### config.mk
export PLATFORM = ihp-sg13g2
export DESIGN_NAME = tlb_op_seq
export DESIGN_NICKNAME = d
export VERILOG_FILES = /design/src/rtl/tlb_op_seq_pkg.sv /design/src/rtl/tlb_inv_match.sv /design/src/rtl/tlb_op_seq.sv
export SDC_FILE = /design/constraint.sdc
export NUM_CORES = 1
export LEC_CHECK = 0
export BUFFER_PORTS_ARGS = -buffer_cell sg13g2_buf_2
export CAP_MARGIN = 30
export CORE_AREA = 20 20 167 170
export CTS_CLUSTER_DIAMETER = 100
export DETAILED_ROUTE_END_ITERATION = 10
export DIE_AREA = 0 0 187 190
export PLACE_DENSITY = 0.5
export SYNTH_ARGS = -nofsm -noshare
export SYNTH_HDL_FRONTEND = slang
export SYNTH_SLANG_ARGS = --single-unit
### constraint.sdc
create_clock -name clk -period 2.6 [get_ports clk]
set_input_delay 0.13 -clock clk [delete_from_list [all_inputs] [get_ports clk]]
set_output_delay 0.13 -clock clk [all_outputs]
set_load 0.01 [all_outputs]
### src/rtl/tlb_op_seq_pkg.sv
// Shared constants and types for the TLB maintenance-op sequencer.
// Latency: n/a (package only).
// Backpressure: n/a (package only).
package tlb_op_seq_pkg;

    // TLB geometry
    localparam int TLB_NUM  = 32;
    localparam int TLB_IDXW = $clog2(TLB_NUM);

    // Sequencer states
    typedef enum logic [2:0] {
        ST_IDLE      = 3'd0,
        ST_WR        = 3'd1,
        ST_RD        = 3'd2,
        ST_RD_CAP    = 3'd3,
        ST_INV_SCAN  = 3'd4,
        ST_INV_DRAIN = 3'd5,
        ST_DONE      = 3'd6
    } state_t;

    // Bit positions inside the one-hot req_op code
    localparam int OP_INVTLB  = 0;
    localparam int OP_TLBWR   = 1;
    localparam int OP_TLBRD   = 2;
    localparam int OP_TLBFILL = 3;

    // invtlb operation codes; anything above INV_GA_VA is a no-op
    localparam logic [4:0] INV_ALL0       = 5'd0;
    localparam logic [4:0] INV_ALL1       = 5'd1;
    localparam logic [4:0] INV_G1         = 5'd2;
    localparam logic [4:0] INV_G0         = 5'd3;
    localparam logic [4:0] INV_G0_ASID    = 5'd4;
    localparam logic [4:0] INV_G0_ASID_VA = 5'd5;
    localparam logic [4:0] INV_GA_VA      = 5'd6;

    // invtlb operands as latched on acceptance
    typedef struct packed {
        logic [4:0]  op;
        logic [9:0]  asid;
        logic [18:0] vpn;
    } inv_args_t;

    // True when exactly one request bit is set
    function automatic logic op_is_onehot(input logic [3:0] v);
        return (v != 4'd0) && ((v & (v - 4'd1)) == 4'd0);
    endfunction

endpackage

### src/rtl/tlb_inv_match.sv
// Purpose: decides whether one TLB entry is hit by an invtlb operation.
// Latency: purely combinational, zero cycles.
// Backpressure: none; evaluated whenever read data is presented.
//
// Ports: r_e/r_g/r_asid/r_vppn describe the entry read from the TLB,
//        inv_op/inv_asid/inv_vpn are the latched invtlb operands,
//        match is high when the entry is valid and the op rule holds.
module tlb_inv_match
    import tlb_op_seq_pkg::*;
(
    input  logic        r_e,
    input  logic        r_g,
    input  logic [9:0]  r_asid,
    input  logic [18:0] r_vppn,
    input  logic [4:0]  inv_op,
    input  logic [9:0]  inv_asid,
    input  logic [18:0] inv_vpn,
    output logic        match
);

    logic asid_eq;
    logic vppn_eq;
    logic rule_hit;

    assign asid_eq = (r_asid == inv_asid);
    assign vppn_eq = (r_vppn == inv_vpn);

    always_comb begin
        rule_hit = 1'b0;
        case (inv_op)
            INV_ALL0, INV_ALL1: rule_hit = 1'b1;
            INV_G1:             rule_hit = r_g;
            INV_G0:             rule_hit = !r_g;
            INV_G0_ASID:        rule_hit = !r_g && asid_eq;
            INV_G0_ASID_VA:     rule_hit = !r_g && asid_eq && vppn_eq;
            INV_GA_VA:          rule_hit = (r_g || asid_eq) && vppn_eq;
            default:            rule_hit = 1'b0;
        endcase
    end

    // Invalid entries are never cleared, whatever the rule says
    assign match = r_e && rule_hit;

endmodule

### src/rtl/tlb_op_seq.sv
// Purpose: sequences tlbwr/tlbfill/tlbrd/invtlb onto the TLB read/write/clear ports.
// Latency: tlbwr/tlbfill 2, tlbrd 3, invtlb TLBNUM+2, no-op 1 cycle (accept to done).
// Backpressure: req_ready only in IDLE; requests in other states wait un-sampled.
//
// Ports: req_valid/req_ready/req_op + inv_* + csr_tlbidx form the request side;
//        tlb_we/tlb_w_index, tlb_re/tlb_r_index (+ r_* data one cycle later) and
//        tlb_clr/tlb_clr_index drive the TLB; rd_capture, done, busy report status.
module tlb_op_seq
    import tlb_op_seq_pkg::*;
#(
    parameter  int TLBNUM = TLB_NUM,
    localparam int IDXW   = $clog2(TLBNUM)
) (
    input  logic            clk,
    input  logic            reset,
    input  logic            req_valid,
    output logic            req_ready,
    input  logic [3:0]      req_op,
    input  logic [4:0]      inv_op,
    input  logic [9:0]      inv_asid,
    input  logic [18:0]     inv_vpn,
    input  logic [IDXW-1:0] csr_tlbidx,
    output logic            tlb_we,
    output logic [IDXW-1:0] tlb_w_index,
    output logic            tlb_re,
    output logic [IDXW-1:0] tlb_r_index,
    input  logic            r_e,
    input  logic            r_g,
    input  logic [9:0]      r_asid,
    input  logic [18:0]     r_vppn,
    output logic            tlb_clr,
    output logic [IDXW-1:0] tlb_clr_index,
    output logic            rd_capture,
    output logic            done,
    output logic            busy
);

    localparam logic [IDXW-1:0] LAST_IDX = IDXW'(TLBNUM - 1);

    state_t          state;
    inv_args_t       inv_q;
    logic [IDXW-1:0] fill_cnt;
    logic [IDXW-1:0] scan_idx;
    // Compare stage of the invtlb scan: entry cmp_idx's data is on r_* now
    logic            cmp_vld;
    logic [IDXW-1:0] cmp_idx;
    logic            hit;

    // Free-running fill pointer; tlbfill picks whatever value it holds on acceptance
    always_ff @(posedge clk or negedge reset) begin
        if (!reset) begin
            fill_cnt <= '0;
        end else if (fill_cnt == LAST_IDX) begin
            fill_cnt <= '0;
        end else begin
            fill_cnt <= fill_cnt + IDXW'(1);
        end
    end

    // Control FSM. Every strobe is registered together with the state it
    // belongs to, so outputs are glitch-free and all-zero under reset.
    always_ff @(posedge clk or negedge reset) begin
        if (!reset) begin
            state       <= ST_IDLE;
            inv_q       <= '0;
            scan_idx    <= '0;
            cmp_vld     <= 1'b0;
            cmp_idx     <= '0;
            req_ready   <= 1'b0;
            busy        <= 1'b0;
            done        <= 1'b0;
            tlb_we      <= 1'b0;
            tlb_w_index <= '0;
            tlb_re      <= 1'b0;
            tlb_r_index <= '0;
            rd_capture  <= 1'b0;
        end else begin
            // Strobes default low; each state re-asserts what the next cycle needs
            tlb_we     <= 1'b0;
            tlb_re     <= 1'b0;
            rd_capture <= 1'b0;
            done       <= 1'b0;
            req_ready  <= 1'b0;
            busy       <= 1'b1;

            // A read issued during INV_SCAN is compared one cycle later
            cmp_vld <= (state == ST_INV_SCAN);
            cmp_idx <= scan_idx;

            case (state)
                ST_IDLE: begin
                    if (req_valid && req_ready) begin
                        inv_q    <= '{op: inv_op, asid: inv_asid, vpn: inv_vpn};
                        scan_idx <= '0;
                        if (!op_is_onehot(req_op)) begin
                            state <= ST_DONE;
                            done  <= 1'b1;
                        end else if (req_op[OP_TLBWR] || req_op[OP_TLBFILL]) begin
                            state       <= ST_WR;
                            tlb_we      <= 1'b1;
                            tlb_w_index <= req_op[OP_TLBFILL] ? fill_cnt : csr_tlbidx;
                        end else if (req_op[OP_TLBRD]) begin
                            state       <= ST_RD;
                            tlb_re      <= 1'b1;
                            tlb_r_index <= csr_tlbidx;
                        end else if (inv_op <= INV_GA_VA) begin
                            state       <= ST_INV_SCAN;
                            tlb_re      <= 1'b1;
                            tlb_r_index <= '0;
                        end else begin
                            // Undefined invtlb op: complete without touching the TLB
                            state <= ST_DONE;
                            done  <= 1'b1;
                        end
                    end else begin
                        // Also covers the first cycle after reset, when req_ready is still low
                        req_ready <= 1'b1;
                        busy      <= 1'b0;
                    end
                end

                ST_WR: begin
                    state <= ST_DONE;
                    done  <= 1'b1;
                end

                ST_RD: begin
                    state      <= ST_RD_CAP;
                    rd_capture <= 1'b1;
                end

                ST_RD_CAP: begin
                    state <= ST_DONE;
                    done  <= 1'b1;
                end

                ST_INV_SCAN: begin
                    if (scan_idx == LAST_IDX) begin
                        state <= ST_INV_DRAIN;
                    end else begin
                        scan_idx    <= scan_idx + IDXW'(1);
                        tlb_re      <= 1'b1;
                        tlb_r_index <= scan_idx + IDXW'(1);
                    end
                end

                ST_INV_DRAIN: begin
                    // Last entry is compared in this cycle via cmp_vld
                    state    <= ST_DONE;
                    done     <= 1'b1;
                    scan_idx <= '0;
                end

                ST_DONE: begin
                    state     <= ST_IDLE;
                    req_ready <= 1'b1;
                    busy      <= 1'b0;
                end

                default: begin
                    state     <= ST_IDLE;
                    req_ready <= 1'b1;
                    busy      <= 1'b0;
                end
            endcase
        end
    end

    tlb_inv_match u_match (
        .r_e      (r_e),
        .r_g      (r_g),
        .r_asid   (r_asid),
        .r_vppn   (r_vppn),
        .inv_op   (inv_q.op),
        .inv_asid (inv_q.asid),
        .inv_vpn  (inv_q.vpn),
        .match    (hit)
    );

    // Clear is issued in the compare cycle itself, gated by a registered
    // qualifier so it drops the moment reset asserts.
    assign tlb_clr       = cmp_vld && hit;
    assign tlb_clr_index = cmp_idx;

    // Write and clear come from disjoint states and must never overlap
    a_we_clr_excl: assert property (@(posedge clk) disable iff (!reset)
        !(tlb_we && tlb_clr));

    // Reads only in the two states that issue them
    a_re_states: assert property (@(posedge clk) disable iff (!reset)
        tlb_re |-> (state == ST_RD || state == ST_INV_SCAN));

    // done is a single-cycle pulse
    a_done_pulse: assert property (@(posedge clk) disable iff (!reset)
        done |=> !done);

endmodule

After elaboration in Yosys (flattened, before gate mapping) --
Index checks and enable logic that the tools add are counted. Widths: inputs -> output; s select.
Operators by class: muxes and demuxes 41, bitwise logic cells 1, add/sub/neg operators 3, order comparisons 1, equal/unequal tests 21, reduce and logical (&&, ||, !) cells 24
Operators with widths (number):
- $mux 5 | 9
- $eq 19x19->1 | 1
- $mux 1 | 18
- $eq 5x3->1 const B | 3
- $mux 3 | 5
- $pmux 5 s3 | 1
- $pmux 3 s4 | 1
- $add 5x1->5 const B | 2
- $eq 10x10->1 | 1
- $eq 5x2->1 const B | 2
- $eq 5x5->1 const B | 2
- $pmux 5 s2 | 1
- $ne 2x2->1 const B | 4
- $pmux 1 s2 | 4
- $logic_and 1x1->1 | 7
- $eq 3x2->1 const B | 2
- $eq 3x3->1 const B | 2
- $pmux 1 s6 | 1
- $reduce_and 6->1 | 1
- $eq 5x1->1 const B | 1
- $le 5x3->1 const B | 1
- $logic_not 5->1 | 1
- $reduce_or 5->1 | 1
- $and 4x4->4 | 1
- 17 further kinds | 19
Storage, ports and cells: output and inout port bits 22, logic and storage cells 107, input bits 77, register bits 69

Logic depth before layout (Yosys ltp) --
Gate-level depths: netlist (run 1).
depth in word-level cells 7, depth in mapped cells 8, depth with buffers taken out 6

Modules after synthesis --
From an unflattened synthesis (run 1), not the netlist that was laid out.
Second synthesis, totals: cells, all modules 279, area total of the unflattened synthesis 5934.9 µm²
Modules (own cells, without submodules):
- tlb_op_seq | area each 5241.8 µm², cells an instance 225, seq. area each 3380.2 µm², instances 1
- tlb_inv_match | area each 693.1 µm², cells an instance 54, seq. area each 0.0 µm², instances 1

Worst setup path after synthesis (run 1) --
Ideal clock, no wire load.
path type register to register, start register scan_idx[0], end register scan_idx[2], slack 1.571 ns, library setup time 0.117 ns, clock period less this slack 1.029 ns, stages on the path, launching flop included 6, buffers on the path 0, data required time 2.483 ns, arrival time 0.912 ns, cell sequence dfrbpq_1 and4_1 nand2_1 o21ai_1 a21o_1 a21o_1
On the way: word-level cells in the longest chain between the ends 3, elaborated cells on any way between the ends 6, those cells by class add/sub: 1; eq/ne: 2; mux: 2; reduce/logical: 1
RTL lines:
- start, declared | RTL line tlb_op_seq.sv:43 | logic [IDXW-1:0] scan_idx;
- start signal, assigned | RTL line tlb_op_seq.sv:141 | scan_idx <= scan_idx + IDXW'(1);
- $add 5x1->5 or $eq 5x5->1 (tied branches) | RTL line tlb_op_seq.sv:141, tlb_op_seq.sv:138
- $mux 5 or $ne 2x2->1 (tied branches)
- $pmux 5 s3 or $reduce_and 3->1 (tied branches)
Parallel ways exist; a longest one is shown, timed or not. The select of a mux whose other input is x is not followed. A chain may end at the register's enable or synchronous reset.

Worst setup path after layout (run 1) --
start register inv_q[1] (netlist bit), end output tlb_clr
On the way: word-level cells in the longest chain between the ends 5, elaborated cells on any way between the ends 6, those cells by class eq/ne: 1; mux: 1; reduce/logical: 4
RTL lines:
- start, declared | RTL line tlb_op_seq.sv:41 | inv_args_t inv_q;
- start signal, assigned | RTL line tlb_op_seq.sv:93 | inv_q <= '{op: inv_op, asid: inv_asid, vpn: inv_vpn};
- $eq 19x19->1 * | RTL line tlb_inv_match.sv:26 | assign vppn_eq = (r_vppn == inv_vpn);
- $logic_and 1x1->1, on equally long branches | RTL line tlb_inv_match.sv:36, tlb_inv_match.sv:35
- $pmux 1 s6 * | RTL line tlb_inv_match.sv:30 | case (inv_op)
- $logic_and 1x1->1 * | RTL line tlb_inv_match.sv:42 | assign match = r_e && rule_hit;
- $logic_and 1x1->1 * | RTL line tlb_op_seq.sv:182 | assign tlb_clr = cmp_vld && hit;
- end, declared | RTL line tlb_op_seq.sv:31 | output logic tlb_clr,
Mark *: on every way between the ends. The rest lies on a longest branch, timed or not.

==> reports/qor.yml, run 1 <==
drt_iter0_markers: 89
synth_warnings: 1
start_util: 0.282
nFillCells: 1342
crit_top_cell: "nand4_1"
skew_ns: 0.0113
cts_buffer_depth: 2
cts_hold_buf: 0
holdPathEnd: "inv_q[24]"
r2r_start: "state[2]"
required_ns: 2.47
yosys.area.top_type: "dfrbpq_1"
port_buffers: 98
postCtsSetupBuffers: 0
cts_root_buffer: "buf_8"
synth_nets: 356
max_freq_mhz: 598
outcome: "complete, but fails checks"
period_needed_ns: 1.67
p_leak_nw: 884
synth_cells: 279
setup_viol: 0
final_common_cell: "buf_2"
crit_type: "reg2out"
peakVddDrop_mv: 8.49
drc: 0
diodes: 0
io_pins: 99
synth.top_cell.area_share: 0.569
rsz0062_at_grt: "false"
nets: 487
maxSlewHeadroom: 0.893
cp_slowest_cell: "nor4_1"
hpwl_um: 9840
finalHoldViolations: 0
grt_pass1_vias: 2705
clock_latency_ns: 0.29
crit_path_start_kind: "register"
total_power_w: 0.00439
combPwrFrac: 0.195
crit_buf_inv: 1
clock_power_share: 0.298
ant_nets: 0
die-height_um: 190
path_cells: "xnor2_1 -> nand4_1 -> nor4_1 -> nand4_1 -> a221oi_1 -> buf_2"
cpPeakStageDelay_ns: 0.23
cts.repair.resized: 0
overflow: 0
grt_pass1_wl_um: 18000
place.gp.congestion: 0.529
end_kind: "output pin"
worstPathMaxFanout: 2
ys_seq_area_frac: 0.569
areaGrowthSynthToFinish_pct: 29.5
worst_pin_slew_ns: 0.269
cap_violations: 0
wire_per_inst_um: 28.9
tap_cells: 0
drv_fanout: 1
hold_depth: 2
design.core.area_um2: 21000
slew_violations: 0
rows: 38
via_per_inst: 5.74
fin_crit_sh: 0.643
hold_class: "in2reg"
rrSetupSlack_ns: 1.17
internal_power_w: 0.00346
synth_area_leaders: "dfrbpq_1 57%, mux2_1 12%, xnor2_1 6.6%"
synth_flop_cell: "dfrbpq_1"
synth_cell_type_count: 33
r2r-end: "inv_q[13]"
cts_made_buffers: 17
drtPass1Iterations: 4
antenna_found_initial: 0
cts_num_sinks: 69
synth-seq-cells: 69
reg2reg_depth: 6
crit_family: "simple AND/OR/NAND/NOR gates"
fp.dieArea_um2: 35500
layout-drive-gt1-share: 0.286
critPathArrivalTime_ns: 1.54
switching_share: 0.213
p_seq_frac: 0.506
fp.dieW_um: 187
track_usage: 0.0459
p_sw_w: 0.000936
syn_area_um2: 5940
violations: "fanout limit"
wl_um: 12100
ctsHtreeMaxLevel: 4
worstHoldStart: "inv_asid[5]"
tns_ns: 0
syn_area_per_cell_um2: 21.3
detailroute.via_count: 2407
most-common-layout-cells: "98 x buf_2, 69 x dfrbpq_1, 40 x mux2_1, 27 x xnor2_1, 23 x buf_1"
cts.clk_slew.worst_paths_ns: 0.03
grt_max_degree: 17
cts_tree: "built"
p_per_area_nw_per_um2: 571
-- cell families (layout without fill, tap and decap cells) --
| family | count (synthesis) | after routing | share of synthesized area |
|---|---|---|---|
| muxes | 40 | 40 | 0.122 |
| buffers and inverters | 17 | 157 | 0.0281 |
| AOI/OAI and AO/OA | 44 | 44 | 0.0763 |
| DFF | 69 | 69 | 0.569 |
| and+or+nand+nor | 69 | 69 | 0.107 |
| xor gates and xnor gates | 40 | 40 | 0.0977 |
-- cells in the mapped netlist (4+ instances only) --
| cell type | number |
|---|---|
| a21o_1 | 8 |
| a21oi_1 | 12 |
| buf_2 | 4 |
| dfrbpq_1 | 69 |
| inv_1 | 6 |
| mux2_1 | 40 |
| nand2_1 | 17 |
| nand2b_1 | 5 |
| nand3_1 | 7 |
| nand4_1 | 8 |
| nor2_1 | 7 |
| nor2b_1 | 8 |
| nor4_1 | 4 |
| o21ai_1 | 18 |
| xnor2_1 | 27 |
| xor2_1 | 13 |
-- power by group through the flow --
stage          combinational (W)  sequential [W]  clock (W)
6_report                0.000859         0.00222    0.00131
5_1_grt                 0.000958         0.00226    0.00139
3_5_place_dp            0.000865         0.00224          0
2_1_floorplan           0.000613         0.00221          0
3_3_place_gp            0.000857         0.00224          0
4_1_cts                 0.000876         0.00223    0.00134
-- per-stage QoR --
stage	cells	utilization	worst slack (ns)	cell area, µm²	hold slack [ns]
after floorplan	279	-	1.57	5940	0.227
after global placement	390	0.327	1.23	6870	0.256
after detailed placement	390	0.327	1.14	6870	0.250
after CTS	418	0.365	0.846	7680	0.00248
after global routing	419	0.366	0.755	7690	0.000526
final	419	0.366	0.929	7690	0.0293
-- state kept, by name (all words and copies together), names as in the netlist, 3 cells and up --
| name | cells |
|---|---|
| tlb_w_index | 5 |
| scan_idx | 5 |
| tlb_clr_index | 5 |
| inv_q | 34 |
| fill_cnt | 5 |
| tlb_r_index | 5 |
| state | 3 |
-- worst register-to-register path, stage by stage (launching register included) --
cell	delay, ns
dfrbpq_1	0.24
nor3_2	0.14
nand2_1	0.19
buf_1	0.17
buf_1	0.16
buf_1	0.22
mux2_1	0.18
-- cell type report --
| class | instances | area (µm²) | share of cell area |
|---|---|---|---|
| clock buffers | 17 | 749 | 0.0974 |
| clock inverters | 11 | 59.9 | 0.00778 |
| inverters | 7 | 39.9 | 0.00519 |
| multi-input cells | 193 | 2390 | 0.311 |
| flip-flops and latches | 69 | 3380 | 0.439 |
| repair buffers | 122 | 1070 | 0.139 |
-- layer usage --
layer	track usage	up-vias	wire length, µm
Metal3	0.0836	17	6080
Metal4	0	0	49
Metal1	-	1305	-
Metal5	0	-	0
Metal2	0.101	1085	6000
-- worst max path at each step --
| stage | slack [ns] | cells past startpoint | start | end |
|---|---|---|---|---|
| floorplan | 1.57 | 5 | scan_idx[0] | scan_idx[2] |
| global placement | 1.23 | 6 | state[2] | inv_q[12] |
| detailed placement | 1.14 | 6 | state[2] | inv_q[12] |
| CTS | 0.85 | 6 | inv_q[1] | tlb_clr |
| global route | 0.75 | 6 | inv_q[12] | tlb_clr |
| finish | 0.93 | 6 | inv_q[1] | tlb_clr |
Note: power is estimated with default switching activity, not from simulation.
==> inputs of run 2 (changes only) <==
--- a/config.mk
+++ b/config.mk
@@ -11,7 +11,7 @@
 export CTS_CLUSTER_DIAMETER = 100
 export DETAILED_ROUTE_END_ITERATION = 10
 export DIE_AREA = 0 0 187 190
-export PLACE_DENSITY = 0.5
+export PLACE_DENSITY = 0.51
 export SYNTH_ARGS = -nofsm -noshare
 export SYNTH_HDL_FRONTEND = slang
 export SYNTH_SLANG_ARGS = --single-unit
==> constraint.sdc (replaced) <==
create_clock -name clk -period 1.4 [get_ports clk]
set_input_delay 0.07 -clock clk [delete_from_list [all_inputs] [get_ports clk]]
set_output_delay 0.07 -clock clk [all_outputs]
set_load 0.01 [all_outputs]
==> run 2 against run 1 <==
The run ends with fanout limit, setup timing unresolved. Hold slack got worse by 0.019 ns. Utilization rose by 2.8 points. Total power rose by 88%. Clock skew fell by 0.0065 ns. Count of clock-buffer cells in the layout did not move. Setup slack got worse by 0.99 ns. Routed wire length rose by 4.9%. Register-to-register slack got worse by 0.97 ns. Sequential power rose by 86%. Global-route usage rose by 0.22 points. Largest cell class unchanged.
==> reports/qor.yml, run 2 (synthesis results as in run 1) <==
outcome: "complete, but fails checks"
violations: "fanout limit, setup timing"
diodes: 0
nets: 525
final_common_cell: "buf_2"
slew_violations: 0
total_power_w: 0.00825
r2r_start: "scan_idx[1]"
critPathArrivalTime_ns: 1.39
skew_ns: 0.00486
via_per_inst: 5.45
worst_hold_slack_ns: 0.0101
cts.clk_slew.worst_paths_ns: 0.03
most-common-layout-cells: "100 x buf_2, 68 x dfrbpq_1, 40 x mux2_1, 34 x dlygate4sd3_1, 27 x xnor2_1"
start_util: 0.282
layout-drive-gt1-share: 0.271
worst_pin_slew_ns: 0.258
cap_violations: 0
areaGrowthSynthToFinish_pct: 39.5
drv_fanout: 1
design.core.area_um2: 21000
rsz0062_at_grt: "true"
reg2reg_depth: 5
cts_tree: "built"
grt_pass1_vias: 2822
p_per_area_nw_per_um2: 995
die-height_um: 190
end_kind: "output pin"
drc: 0
wl_um: 12700
drtPass1Iterations: 4
hold_class: "in2reg"
cts_made_buffers: 17
worst_slack_ns: -0.0619
overflow: 0
holdPathEnd: "busy"
p_leak_nw: 862
hpwl_um: 9920
ant_nets: 0
wire_per_inst_um: 27.9
r2r-end: "scan_idx[3]"
period_needed_ns: 1.46
track_usage: 0.0482
fin_util: 0.394
maxSlewHeadroom: 0.897
detailroute.via_count: 2491
crit_type: "reg2out"
setup_viol: 1
grt_pass1_wl_um: 18900
cts_root_buffer: "buf_8"
tap_cells: 0
ctsHtreeMaxLevel: 4
worstPathMaxFanout: 2
fp.dieArea_um2: 35500
place.gp.congestion: 0.535
io_pins: 99
fin_crit_sh: 1.04
worstHoldStart: "req_valid"
antenna_found_initial: 0
required_ns: 1.33
hold_depth: 3
regMostFlops: "inv_q"
drt_iter0_markers: 60
grt_max_degree: 17
rrSetupSlack_ns: 0.20
port_buffers: 98
crit_path_start_kind: "register"
rows: 38
max_freq_mhz: 684
clock_latency_ns: 0.29
finalHoldViolations: 0
cts_buffer_depth: 2
cts_num_sinks: 69
peakVddDrop_mv: 7.02
largest_register_ffs: 34
fp.dieW_um: 187
[run 2: changes by cell type in the layout (fill, tap and decap cells not counted), sizes merged]
cell,change
dlygate4sd3,+33
buf,+5
[run 2: worst max path at each step]
stage | endpoint | startpoint
after floorplan | scan_idx[2] | scan_idx[0]
after global placement | tlb_clr | inv_q[12]
after detailed placement | tlb_clr | inv_q[1]
after CTS | tlb_clr | inv_q[11]
after global routing | tlb_clr | inv_q[11]
final | tlb_clr | inv_q[6]
[run 2: power breakdown]
part | switching, W | total (W) | internal [W]
clock | 0.000715 | 0.00245 | 0.00173
combinational | 0.000712 | 0.00168 | 0.000966
sequential | 0.000339 | 0.00412 | 0.00378
[run 2: cell type report]
type                    count  area (µm²)
flip-flops and latches     69        3380
fillers                  1289       12700
repair buffers            160        1650
inverters                   7        39.9
clock inverters            11        59.9
multi-input cells         193        2400
clock buffers              17         749
[run 2: timing repair]
| action | 4_1_cts | 5_1_grt |
|---|---|---|
| cloned | 0 | 0 |
| resized for setup | 2 | 0 |
| endpoints found under the hold margin | 34 | 0 |
| hold buffers | 34 | 0 |
| setup buffers | 0 | 0 |
| setup endpoints to repair | 1 | 1 |
| pin swaps | 6 | 4 |
[run 2: per-layer routing]
metal   GRT usage  up-vias  wire length [µm]
Metal5          0        -                 0
Metal3     0.0862        8              6200
Metal4          0        0                41
Metal2      0.108     1094              6490
Metal1          -     1389                 -
[run 2: stage by stage]
step | TNS (ns) | instances | cell area (µm²) | worst slack (ns)
6_report | -0.0619 | 457 | 8290 | -0.0619
5_1_grt | -0.193 | 457 | 8290 | -0.193
4_1_cts | -0.0739 | 457 | 8290 | -0.0739
3_5_place_dp | 0 | 395 | 6910 | 0.157
3_3_place_gp | 0 | 395 | 6910 | 0.153
2_1_floorplan | 0 | 279 | 5940 | 0.371
[run 2: critical path, cell delays in order, from the launching register on]
cell	delay, ns
dfrbpq_1	0.19
xnor2_1	0.10
nand4_1	0.17
nor4_2	0.19
nand4_1	0.17
a221oi_1	0.16
buf_2	0.12
==> inputs of run 3 (changes only) <==
--- a/config.mk
+++ b/config.mk
@@ -7,11 +7,15 @@
 export LEC_CHECK = 0
 export BUFFER_PORTS_ARGS = -buffer_cell sg13g2_buf_2
 export CAP_MARGIN = 30
+export CELL_PAD_IN_SITES_DETAIL_PLACEMENT = 1
+export CELL_PAD_IN_SITES_GLOBAL_PLACEMENT = 1
 export CORE_AREA = 20 20 167 170
+export CTS_BUF_LIST = sg13g2_buf_8
 export CTS_CLUSTER_DIAMETER = 100
 export DETAILED_ROUTE_END_ITERATION = 10
 export DIE_AREA = 0 0 187 190
-export PLACE_DENSITY = 0.51
+export PLACE_DENSITY = 0.6
+export REMOVE_ABC_BUFFERS = 1
 export SYNTH_ARGS = -nofsm -noshare
 export SYNTH_HDL_FRONTEND = slang
 export SYNTH_SLANG_ARGS = --single-unit
==> run 3 against run 2 <==
The run still ends with fanout limit, setup timing unresolved. Via count decreased by 2.2%. Final cell count shrank 7.0%. Utilization down 4.1 points. Combinational power barely moved. Sequential power about the same. Register-to-register slack about the same. Critical path type unchanged. Largest power group unchanged.
==> reports/qor.yml, run 3 (synthesis results as in run 1) <==
cts_root_buffer: "buf_8"
critPathArrivalTime_ns: 1.34
areaGrowthSynthToFinish_pct: 25.0
nets: 493
dp_cells: 396
crit_top_cell: "nand4_1"
antenna_found_initial: 0
cts_tree: "built"
worstPathMaxFanout: 2
period_needed_ns: 1.41
nFillCells: 1466
detailroute.via_count: 2435
ant_nets: 0
grt_pass1_vias: 2796
p_sw_w: 0.00162
tap_cells: 0
crit_type: "reg2out"
outcome: "complete, but fails checks"
finalHoldViolations: 0
cap_violations: 0
cts_hold_buf: 0
place.gp.congestion: 0.512
start_util: 0.282
grt_pass1_wl_um: 19100
cpPeakStageDelay_ns: 0.19
layout-drive-gt1-share: 0.313
peakVddDrop_mv: 8.99
place_area_um2: 6940
clock_latency_ns: 0.23
rsz0062_at_grt: "true"
worst_slack_ns: -0.00705
total_power_w: 0.00726
drv_fanout: 1
path_cells: "xnor2_1 -> nand4_1 -> nor4_2 -> nand4_1 -> a221oi_1 -> buf_2"
p_seq_frac: 0.568
fp.dieArea_um2: 35500
regMostFlops: "inv_q"
io_pins: 99
p_leak_nw: 864
hold_class: "in2reg"
port_buffers: 98
skew_ns: 0.00821
setup_viol: 1
finalInstanceArea_um2: 7420
crit_path_start_kind: "register"
fp.dieW_um: 187
grt_max_degree: 17
design.core.area_um2: 21000
violations: "fanout limit, setup timing"
final_common_cell: "buf_2"
cts_buffer_depth: 2
required_ns: 1.33
cts_made_buffers: 17
max_freq_mhz: 711
multi_input_area_um2: 2400
r2r_start: "scan_idx[2]"
combPwrFrac: 0.230
largest_register_ffs: 34
wire_per_inst_um: 30.6
cts_num_sinks: 69
internal_power_w: 0.00564
track_usage: 0.0487
ctsHtreeMaxLevel: 4
clock_power_share: 0.202
cts.clk_slew.worst_paths_ns: 0.03
fin_crit_sh: 1.01
cp_slowest_cell: "dfrbpq_2"
maxSlewHeadroom: 0.896
rows: 38
die-height_um: 190
end_kind: "output pin"
most-common-layout-cells: "103 x buf_2, 64 x dfrbpq_1, 40 x mux2_1, 27 x xnor2_1, 23 x buf_1"
p_per_area_nw_per_um2: 978
hpwl_um: 10700
overflow: 0
critPathLaunch: "inv_q[18]"
drc: 0
worst_pin_slew_ns: 0.261
fin_util: 0.353
drtPass1Iterations: 4
via_per_inst: 5.73
final_cells: 425
slew_violations: 0
wl_um: 13000
diodes: 0
pre_cts_ws_ns: 0.0582
drt_iter0_markers: 74
switching_share: 0.223
worstHoldStart: "inv_vpn[5]"
regArea_um2: 3390
run 3: cell types whose count changed in the layout (fill, tap and decap cells not counted):
cell,change
dlygate4sd3_1,-34
buf_16,-16
buf_8,+16
dfrbpq_1,-4
dfrbpq_2,+4
buf_1,-3
buf_2,+3
buf_4,+2
run 3: power groups by stage:
stage	logic, W	clock network [W]	registers [W]
6_report	0.00167	0.00147	0.00412
5_1_grt	0.00185	0.00159	0.00420
2_1_floorplan	0.00106	0	0.00413
3_5_place_dp	0.00169	0	0.00415
3_3_place_gp	0.00165	0	0.00414
4_1_cts	0.00171	0.00151	0.00413
run 3: worst paths after layout:
check	end	slack [ns]	cells after the start
worst max-delay path	tlb_clr	-0.007	6
worst min-delay path	inv_q[5]	0.04	2
worst max register to register	scan_idx[3]	0.20	5
worst min register to register	tlb_clr_index[4]	0.26	0
max in group asynchronous	inv_q[9]	0.87	3
min in group asynchronous	inv_q[20]	0.09	1
run 3: worst max-delay path: cells and delay by family, from the launching register on:
family,cells,cell delay [ns]
AO/OA/AOI/OAI,1,0.19
flip-flops,1,0.19
buffers and inverters,1,0.14
AND/OR/NAND/NOR,3,0.50
XOR/XNOR,1,0.09
run 3: through the flow:
stage,hold WS [ns],setup TNS [ns]
after floorplan,0.167,-10.28
after global placement,0.242,0
after detailed placement,0.254,0
after CTS,0.0251,-0.0802
after global routing,0.00161,-0.173
final,0.0377,-0.00705
run 3: repair_timing:
item | 4_1_cts | 5_1_grt
pin swaps | 5 | 2
setup endpoints to repair | 1 | 1
gates resized for setup | 3 | 3
setup buffers | 1 | 0
run 3: cell type report:
class | count | share of cell area
clock inverters | 11 | 0.00806
flip-flops and latches | 69 | 0.457
clock buffers | 17 | 0.0540
multi-input cells | 193 | 0.324
repair buffers | 128 | 0.152
inverters | 7 | 0.00538
run 3: layer usage:
metal,global-route usage,up-vias,wire length [µm]
Metal1,-,1314,-
Metal2,0.109,1110,6470
Metal3,0.0870,11,6470
Metal4,0,0,81
Metal5,0,-,0
